## src/rtl/pktchain_pkg.sv

```systemverilog
// Shared definitions for the packetized configuration chain endpoint.
// Header fields sit at fixed offsets measured down from the phit MSB.
package pktchain_pkg;

  localparam logic [7:0] MSG_DATA = 8'h01;
  localparam logic [7:0] MSG_DONE = 8'h02;

  localparam int FIELD_W  = 8;
  localparam int TYPE_OFS = 0;   // offsets below the phit MSB
  localparam int LEN_OFS  = 8;
  localparam int HOP_OFS  = 16;

  typedef enum logic [2:0] {
    ST_IDLE,
    ST_FWD,
    ST_PROG_WAIT,
    ST_PROG_SHIFT,
    ST_DROP
  } state_e;

endpackage

```

## src/rtl/pktchain_phit_buf.sv

```systemverilog
// One-entry valid/ready register slice for the downstream phit path.
// Accepts a new phit in the same cycle the held one drains.
module pktchain_phit_buf #(
  parameter int WIDTH = 32
) (
  input  logic             clk,
  input  logic             rst,
  input  logic             in_valid,
  input  logic [WIDTH-1:0] in_data,
  output logic             in_ready,
  output logic             out_valid,
  output logic [WIDTH-1:0] out_data,
  input  logic             out_ready
);

  logic             valid_q, valid_d;
  logic [WIDTH-1:0] data_q, data_d;

  assign in_ready  = !valid_q || out_ready;
  assign out_valid = valid_q;
  assign out_data  = data_q;

  always_comb begin
    valid_d = valid_q;
    data_d  = data_q;
    if (in_valid && in_ready) begin
      valid_d = 1'b1;
      data_d  = in_data;
    end else if (out_ready) begin
      valid_d = 1'b0;
    end
  end

  always_ff @(posedge clk or posedge rst) begin
    if (rst) begin
      valid_q <= 1'b0;
      data_q  <= '0;
    end else begin
      valid_q <= valid_d;
      data_q  <= data_d;
    end
  end

endmodule

```

## src/rtl/pktchain_clasp.sv

```systemverilog
// Per-tile packet endpoint: consumes local packets into the config chain or forwards them.
// Optional PKTCHAIN_ERRCNT_EN adds an 8-bit saturating unknown-type counter (err_count).
module pktchain_clasp #(
  parameter int PHIT_WIDTH = 32,
  parameter int CFG_WIDTH  = 1
) (
  input  logic                  cfg_clk,
  input  logic                  cfg_rst,
  input  logic                  phit_i_valid,
  input  logic [PHIT_WIDTH-1:0] phit_i,
  output logic                  phit_i_ready,
  output logic                  phit_o_valid,
  output logic [PHIT_WIDTH-1:0] phit_o,
  input  logic                  phit_o_ready,
  output logic                  cfg_we,
  output logic [CFG_WIDTH-1:0]  cfg_o,
  output logic                  programmed
`ifdef PKTCHAIN_ERRCNT_EN
  ,
  output logic [7:0]            err_count
`endif
);
  import pktchain_pkg::*;

  localparam int SHIFTS = PHIT_WIDTH / CFG_WIDTH;
  localparam int CNT_W  = $clog2(SHIFTS + 1);

  state_e                state_q, state_d;
  logic [7:0]            remaining_q, remaining_d;
  logic [CNT_W-1:0]      shift_cnt_q, shift_cnt_d;
  logic [PHIT_WIDTH-1:0] sr_q, sr_d;
  logic                  programmed_q, programmed_d;
  logic                  active_q;

  logic [7:0]            hdr_type, hdr_len, hdr_hop;
  logic [PHIT_WIDTH-1:0] fwd_hdr;
  logic                  in_ready, accept;
  logic                  buf_in_valid, buf_in_ready;
  logic [PHIT_WIDTH-1:0] buf_in_data;

  assign hdr_type = phit_i[PHIT_WIDTH-1-TYPE_OFS -: FIELD_W];
  assign hdr_len  = phit_i[PHIT_WIDTH-1-LEN_OFS  -: FIELD_W];
  assign hdr_hop  = phit_i[PHIT_WIDTH-1-HOP_OFS  -: FIELD_W];

  always_comb begin
    fwd_hdr = phit_i;
    fwd_hdr[PHIT_WIDTH-1-HOP_OFS -: FIELD_W] = hdr_hop - 8'd1;
  end

  assign phit_i_ready = in_ready;
  assign accept       = phit_i_valid && in_ready;
  assign cfg_we       = (state_q == ST_PROG_SHIFT);
  assign cfg_o        = sr_q[PHIT_WIDTH-1 -: CFG_WIDTH];
  assign programmed   = programmed_q;

  always_comb begin
    state_d      = state_q;
    remaining_d  = remaining_q;
    shift_cnt_d  = shift_cnt_q;
    sr_d         = sr_q;
    programmed_d = programmed_q;
    in_ready     = 1'b0;
    buf_in_valid = 1'b0;
    buf_in_data  = phit_i;
    case (state_q)
      ST_IDLE: begin
        // Local headers never wait on a stalled downstream buffer.
        in_ready = active_q && (buf_in_ready || hdr_hop == '0);
        if (accept) begin
          remaining_d = hdr_len;
          if (hdr_hop != '0) begin
            buf_in_valid = 1'b1;
            buf_in_data  = fwd_hdr;
            if (hdr_len != '0) state_d = ST_FWD;
          end else if (hdr_type == MSG_DATA) begin
            if (hdr_len != '0) state_d = ST_PROG_WAIT;
          end else begin
            if (hdr_type == MSG_DONE) programmed_d = 1'b1;
            if (hdr_len != '0) state_d = ST_DROP;
          end
        end
      end
      ST_FWD: begin
        in_ready = buf_in_ready;
        if (accept) begin
          buf_in_valid = 1'b1;
          remaining_d  = remaining_q - 8'd1;
          if (remaining_q == 8'd1) state_d = ST_IDLE;
        end
      end
      ST_PROG_WAIT: begin
        in_ready = 1'b1;
        if (accept) begin
          sr_d        = phit_i;
          shift_cnt_d = CNT_W'(SHIFTS);
          remaining_d = remaining_q - 8'd1;
          state_d     = ST_PROG_SHIFT;
        end
      end
      ST_PROG_SHIFT: begin
        sr_d        = sr_q << CFG_WIDTH;
        shift_cnt_d = shift_cnt_q - 1'b1;
        if (shift_cnt_q == CNT_W'(1))
          state_d = (remaining_q == '0) ? ST_IDLE : ST_PROG_WAIT;
      end
      ST_DROP: begin
        in_ready = 1'b1;
        if (accept) begin
          remaining_d = remaining_q - 8'd1;
          if (remaining_q == 8'd1) state_d = ST_IDLE;
        end
      end
      default: state_d = ST_IDLE;
    endcase
  end

  always_ff @(posedge cfg_clk or posedge cfg_rst) begin
    if (cfg_rst) begin
      state_q      <= ST_IDLE;
      remaining_q  <= '0;
      shift_cnt_q  <= '0;
      sr_q         <= '0;
      programmed_q <= 1'b0;
      active_q     <= 1'b0;
    end else begin
      state_q      <= state_d;
      remaining_q  <= remaining_d;
      shift_cnt_q  <= shift_cnt_d;
      sr_q         <= sr_d;
      programmed_q <= programmed_d;
      active_q     <= 1'b1;
    end
  end

`ifdef PKTCHAIN_ERRCNT_EN
  logic [7:0] err_q, err_d;
  logic       err_hit;

  assign err_hit   = (state_q == ST_IDLE) && accept && (hdr_hop == '0) &&
                     (hdr_type != MSG_DATA) && (hdr_type != MSG_DONE);
  assign err_count = err_q;

  always_comb begin
    err_d = err_q;
    if (err_hit && err_q != '1) err_d = err_q + 8'd1;
  end

  always_ff @(posedge cfg_clk or posedge cfg_rst) begin
    if (cfg_rst) err_q <= '0;
    else         err_q <= err_d;
  end
`endif

  pktchain_phit_buf #(
    .WIDTH(PHIT_WIDTH)
  ) u_out_buf (
    .clk      (cfg_clk),
    .rst      (cfg_rst),
    .in_valid (buf_in_valid),
    .in_data  (buf_in_data),
    .in_ready (buf_in_ready),
    .out_valid(phit_o_valid),
    .out_data (phit_o),
    .out_ready(phit_o_ready)
  );

endmodule
```

## config.mk

```make
export PLATFORM = asap7
export DESIGN_NAME = pktchain_clasp
export DESIGN_NICKNAME = d
export VERILOG_FILES = /design/src/rtl/pktchain_pkg.sv /design/src/rtl/pktchain_phit_buf.sv /design/src/rtl/pktchain_clasp.sv
export SDC_FILE = /design/constraint.sdc
export NUM_CORES = 1
export LEC_CHECK = 0
export ABC_AREA = 1
export CORE_AREA = 1 1 14.4 9.3
export CORNER = TC
export DETAILED_ROUTE_END_ITERATION = 16
export DIE_AREA = 0 0 15.4 10.3
export DONT_BUFFER_PORTS = 1
export PLACE_DENSITY = 0.85
export SETUP_SLACK_MARGIN = 2.0
export SYNTH_ARGS = -nofsm -noshare
export SYNTH_HDL_FRONTEND = slang
export SYNTH_SLANG_ARGS = --single-unit
```

## constraint.sdc

```tcl
# times in ps, capacitances in fF
create_clock -name cfg_clk -period 918 [get_ports cfg_clk]
set_clock_uncertainty 15 [all_clocks]
set_input_delay 0 -clock cfg_clk [delete_from_list [all_inputs] [get_ports cfg_clk]]
set_output_delay 0 -clock cfg_clk [all_outputs]
set_load 2 [all_outputs]
```

==> results of run 1 <==
[cells in the final DEF (no fill, tap or decap), types with 11 or more instances in the layout]
cell	n
AOI21x1	23
AND2x2	11
DFFASRHQNx1	84
NOR2x1	46
OR3x1	11
AO21x1	46
AND3x1	22
OAI21x1	46
INVx1	96
NAND2x1	43
BUFx2	225
NAND2x2	14
AO32x1	15
TIEHIx1	85
[cell families after synthesis]
logic type | count (synthesis)
other | 1
DFF | 84
buffers and inverters | 123
AOI/OAI and AO/OA | 150
and+or+nand+nor | 163
xor gates and xnor gates | 3
[registers in the layout, indices dropped and copies added, names as in the netlist]
signal / cells
active_q: 1
programmed: 1
remaining_q: 8
shift_cnt_q: 6
sr_q: 32
state_q: 3
u_out_buf.out_data: 32
u_out_buf.out_valid: 1
[synthesized netlist by cell type (all sizes together), types with 3 or more instances]
cell         n  area [µm²]
AND4         3       0.306
INV        100        4.43
BUF         23        2.11
AND3        22        1.92
AND2        11       0.962
AOI21       23        2.68
OAI22        3       0.437
AOI211       4       0.700
OA21         6       0.612
NAND2       57        5.80
AO32        15        1.75
DFFASRHQN   84        31.8
OR3         11       0.962
AO21        46        4.02
NAND3        6       0.962
OAI21       46        5.37
AO221        4       0.583
XOR2         3       0.481
NOR2        50        4.61
[worst paths after layout]
kind,from,endpoint,slack (ps),depth (start not counted)
setup / recovery,state_q[1],u_out_buf.out_data[29],257,12
hold / removal,phit_i[30],sr_q[30],-2,5
setup reg to reg,state_q[1],u_out_buf.out_data[29],257,12
hold reg to reg,sr_q[5],sr_q[6],53,2
max in group asynchronous,cfg_rst,sr_q[25],829,5
min in group asynchronous,cfg_rst,u_out_buf.out_data[14],10,5
[report_power, final]
part	leakage, nW	internal [mW]	switching (mW)
sequential	14.5	0.181	0.0380
combinational	46.2	0.169	0.224
clock	2.29	0.0300	0.0426
total	63.0	0.380	0.304
[worst max-delay path: cells and delay by family, from the launching register on]
| family | cells | cell delay (ps) |
|---|---|---|
| compound gates | 3 | 147 |
| buf+inv | 4 | 207 |
| flops | 1 | 95 |
| simple gates | 5 | 136 |
[area by class of cell]
| class | count | area, µm² | area share (%) |
|---|---|---|---|
| Clock buffer | 11 | 1.33 | 1.42 |
| Tap cell | 60 | 1.75 | 1.87 |
| Inverter | 100 | 4.45 | 4.76 |
| Sequential cell | 84 | 31.8 | 34.1 |
| Clock inverter | 5 | 0.700 | 0.749 |
| Multi-Input combinational cell | 316 | 33.0 | 35.3 |
| Timing Repair Buffer | 228 | 16.7 | 17.8 |
| Tie cell | 85 | 3.72 | 3.98 |
[timing repair]
| item | in CTS | in global routing |
|---|---|---|
| hold buffers | 134 | 91 |
| gates resized for setup | 0 | 0 |
| hold endpoints to repair | 102 | 48 |
[per-stage QoR]
step	cells	hold slack, ps	power [mW]	util (%)
floorplan	608	-12.6	0.493	-
global placement	648	-10.8	0.506	69.5
detailed placement	648	-10.4	0.514	69.5
CTS	798	-62.8	0.632	80.4
global route	889	-1.01	0.700	86.5
finish	889	-2.15	0.684	86.5
[metal layers]
| layer | part of all wire [%] | vias to the layer above | wire length (µm) | global-route usage [%] |
|---|---|---|---|---|
| M7 | 0 | - | 0 | 0 |
| M6 | 0 | 0 | 0 | 0 |
| M5 | 3.7 | 0 | 73 | 3.08 |
| M4 | 15 | 78 | 292 | 3.86 |
| M3 | 53 | 730 | 1050 | 26.2 |
| M2 | 28 | 3415 | 559 | 28.3 |
| M1 | - | 2215 | - | - |
==> metrics.cfg, run 1 <==
[status]
status = complete, but fails checks
violations = hold timing

[sta]
tns_ps = 0
worst_slew_pin_slew_ps = 252
grt_setup_unrepaired = false
hold_violations = 1
final.period_utilization_pct = 72.0
clock.fmax_mhz = 1510
timing.slew.headroom_pct = 21.2
hold_ws_ps = -2.15
final-setup-viol-count = 0
setup_slack_ps = 257
slew_viol_final = 0
final.min_clock_period_ps = 661

[global_route]
grt_max_degree = 60
grt_usage_pct = 12.6
grt_remaining_overflow = 0
grt_pass1_wl_mm = 2.61
grt_pass1_vias = 5265

[critical_path]
crit_type = reg -> reg
critPathLaunchType = flop
cp_max_fo = 48
crit_slowest_cell = BUFx3
crit_required_ps = 952
cp-end-kind = flop
crit_chain = INVx2, NAND3x1, NAND2x1, NOR2x2, AOI21x1, NAND2x2, OAI21x1, BUFx3, NAND2x1, BUFx2, OAI21x1, BUFx2
cp_slowest_stage_delay_ps = 99
worstPathArrival_ps = 695

[floorplanning]
initial_utilization_pct = 66.1
rows = 30
die-area_um2 = 159
pin_count = 73
die_h_um = 10.3
die_w_um = 15.4
coreArea_um2 = 108

[detailed_routing]
drt-initial-drc-count = 154
wire_per_inst_um = 2.22
detail-route-antenna-nets = 0
wl_mm = 1.98
drc_errors = 0
avgViaCountPerCell = 7.24
vias = 6438
first_pass_iters = 4

[logic_synthesis]
synth_comb_area_leader = compound AO/OA/AOI/OAI gates
synthCells = 524
synthXorXnorAreaFrac_pct = 0.673
syn_area_um2 = 71.5
synth_compound_area_share_pct = 23.3
synthFlopType = DFFASRHQNx1
seq_area_frac_synth_pct = 44.6
yosysWarnings = 1
synthSimpleGateAreaFrac_pct = 22.3
yosys.cell_types.count = 34
async_reset_ff_share_pct = 100
ys_ff_latch = 84
synth_adder_area_share_pct = 0
avgSynthCellArea_um2 = 0.136

[placement]
placed_cell_area_um2 = 75.0
dpl_worst_slack_ps = 349
hpwl_mm = 1.04
io_buffers = 0
gp_congestion = 0.553

[clock_tree]
cts_max_path_buffers = 2
postCtsSetupBuffers = 0
cts.sinks = 84
insertion_delay_ps = 67
htreeDepth = 3
numCtsBuffers = 9
cts_tree = built
clockRootBuffer = BUFx4
clkTransAtPathRegs_ps = 30

[finish]
drive_gt1_share_pct = 34.7
fin_nets = 860
num_antenna_cells = 0
area_growth_syn_to_layout_pct = 30.8
design_area_um2 = 93.5
fillers = 379

[run]
cap_violations = 0

[pwr]
p_leak_nw = 63.0
powerDensity_mw_per_mm2 = 7320
peakVddDrop_uv = 2650

[worst_hold_path]
min_path_type = in -> reg

(Power assumes the default switching activity.)
==> run 2, diff against run 1 <==
- CORE_AREA: 1 1 14.4 9.3 -> 1 1 14.8 9.5
- DIE_AREA: 0 0 15.4 10.3 -> 0 0 15.8 10.5
- PLACE_DENSITY: 0.85 -> 0.82
- clock period: 918 -> 690 ps (I/O delays scaled with it)
==> metrics.cfg, run 2 (synthesis results as in run 1) <==
[finish]
final_util_pct = 81.3  ; was 86.5%
fillers = 420  ; was 379
seq_area_um2 = 31.8  ; unchanged
num_antenna_cells = 0  ; unchanged
drive_gt1_share_pct = 35.1  ; was 34.7%
design_area_um2 = 93.7  ; was 93.5 µm²
final_common_cell = BUFx2  ; unchanged
fin_nets = 864  ; was 860
layout_common_cells = 226 x BUFx2, 96 x INVx1, 85 x TIEHIx1  ; was 225 x BUFx2, 96 x INVx1, 85 x TIEHIx1
final_cells = 895  ; was 889
area_growth_syn_to_layout_pct = 31.1  ; was 30.8%
multi_input_area_um2 = 33.0  ; unchanged

[critical_path]
path_buf_inv = 4  ; unchanged
cp_slowest_stage_delay_ps = 97  ; was 99 ps
worstPathArrival_ps = 612  ; was 695 ps
crit_required_ps = 724  ; was 952 ps
crit_slowest_cell = DFFASRHQNx1  ; was BUFx3
crit_type = reg -> reg  ; unchanged
cp_max_fo = 26  ; was 48
critPathLaunchType = flop  ; unchanged
cp-end-kind = flop  ; unchanged
path_delay_family = compound AO/OA/AOI/OAI gates  ; was buffers and inverters
crit_chain = INVx2, NAND3x1, NAND2x1, NOR2x2, AOI21x1, NAND2x2, OAI21x1, BUFx6f, NAND2x1, BUFx2, OAI21x1, BUFx2  ; was INVx2, NAND3x1, NAND2x1, NOR2x2, AOI21x1, NAND2x2, OAI21x1, BUFx3, NAND2x1, BUFx2, OAI21x1, BUFx2

[clock_tree]
cts_max_path_buffers = 2  ; unchanged
numCtsBuffers = 9  ; unchanged
insertion_delay_ps = 66  ; was 67 ps
cts.sinks = 84  ; unchanged
cts_tree = built  ; unchanged
clkTransAtPathRegs_ps = 27  ; was 30 ps
clockRootBuffer = BUFx4  ; unchanged
htreeDepth = 3  ; unchanged

[floorplanning]
die_w_um = 15.8  ; was 15.4 µm
pin_count = 73  ; unchanged
die-area_um2 = 166  ; was 159 µm²
initial_utilization_pct = 62.0  ; was 66.1%
die_h_um = 10.5  ; was 10.3 µm
rows = 31  ; was 30
coreArea_um2 = 115  ; was 108 µm²

[status]
status = finished clean  ; was complete, but fails checks

[placement]
hpwl_mm = 1.05  ; was 1.04 mm
gp_congestion = 0.572  ; was 0.553
dp.cells = 654  ; was 648
io_buffers = 0  ; unchanged
dpl_worst_slack_ps = 169  ; was 349 ps
placed_cell_area_um2 = 75.5  ; was 75.0 µm²

[sta]
tns_ps = 0  ; unchanged
setup_slack_ps = 111  ; was 257 ps
final.min_clock_period_ps = 579  ; was 661 ps
clock.fmax_mhz = 1730  ; was 1510 MHz
hold_violations = 0  ; was 1
final-setup-viol-count = 0  ; unchanged
final.period_utilization_pct = 83.9  ; was 72.0%
hold_ws_ps = 2.57  ; was -2.15 ps
grt_setup_unrepaired = false  ; unchanged
timing.slew.headroom_pct = 33.0  ; was 21.2%
worst_slew_pin_slew_ps = 214  ; was 252 ps
slew_viol_final = 0  ; unchanged

[global_route]
grt_pass1_vias = 5266  ; was 5265
grt_max_degree = 59  ; was 60
grt_pass1_wl_mm = 2.59  ; was 2.61 mm
grt_usage_pct = 12.2  ; was 12.6%
grt_remaining_overflow = 0  ; unchanged

[pwr]
p_total_uw = 903  ; was 684 µW
peakVddDrop_uv = 2940  ; was 2650 µV
p_leak_nw = 63.6  ; was 63.0 nW
powerDensity_mw_per_mm2 = 9640  ; was 7320 mW/mm²

[detailed_routing]
drc_errors = 0  ; unchanged
wl_mm = 1.86  ; was 1.98 mm
drt-initial-drc-count = 215  ; was 154
avgViaCountPerCell = 7.00  ; was 7.24
first_pass_iters = 5  ; was 4
wire_per_inst_um = 2.08  ; was 2.22 µm
vias = 6263  ; was 6438
detail-route-antenna-nets = 0  ; unchanged

[worst_hold_path]
min_path_type = in -> reg  ; unchanged

[run]
cap_violations = 0  ; unchanged

[run 2: cell count changes in the layout (fill, tap and decap cells not counted), sizes merged]
cell	delta
BUF	+5
CKINVDC	-1
[run 2: worst paths after layout]
kind	slack [ps]	start	depth (start not counted)	endpoint
max	111	state_q[1]	12	u_out_buf.out_data[26]
min in group asynchronous	12	cfg_rst	6	u_out_buf.out_data[23]
min	3	phit_i[20]	6	state_q[0]
max in group asynchronous	608	cfg_rst	5	sr_q[22]
min reg2reg	53	shift_cnt_q[3]	1	shift_cnt_q[3]
max reg2reg	111	state_q[1]	12	u_out_buf.out_data[26]
[run 2: final cells by class]
cell class                      count  share of cell area (%)
Clock inverter                      4                   0.405
Timing Repair Buffer              232                    18.2
Sequential cell                    84                    34.0
Multi-Input combinational cell    316                    35.3
Inverter                          100                    4.75
Clock buffer                       12                    1.46
Tap cell                           62                    1.93
Tie cell                           85                    3.97
[run 2: worst register-to-register path, stage by stage, from the launching register on]
cell,delay [ps]
DFFASRHQNx1,97
INVx2,49
NAND3x1,25
NAND2x1,26
NOR2x2,22
AOI21x1,71
NAND2x2,33
OAI21x1,81
BUFx6f,57
NAND2x1,34
BUFx2,24
OAI21x1,8
BUFx2,22
[run 2: per-layer routing]
metal  up-vias  GRT usage (%)  wire length [µm]
M1        2223              -                 -
M2        3338           26.6               529
M3         633           26.1              1000
M4          69           4.08               281
M5           0           2.70                51
M6           0              0                 0
M7           -              0                 0
[run 2: report_power, final]
group | switching (mW) | internal (mW) | leakage (nW)
Clock | 0.0531 | 0.0391 | 2.15
Sequential | 0.0500 | 0.242 | 14.5
Combinational | 0.292 | 0.227 | 46.9
Total | 0.395 | 0.508 | 63.6
[run 2: timing repair]
action                    CTS  global route
hold endpoints to repair  103            48
setup buffers               0             0
hold buffers              135            90
gates resized for setup     0             0
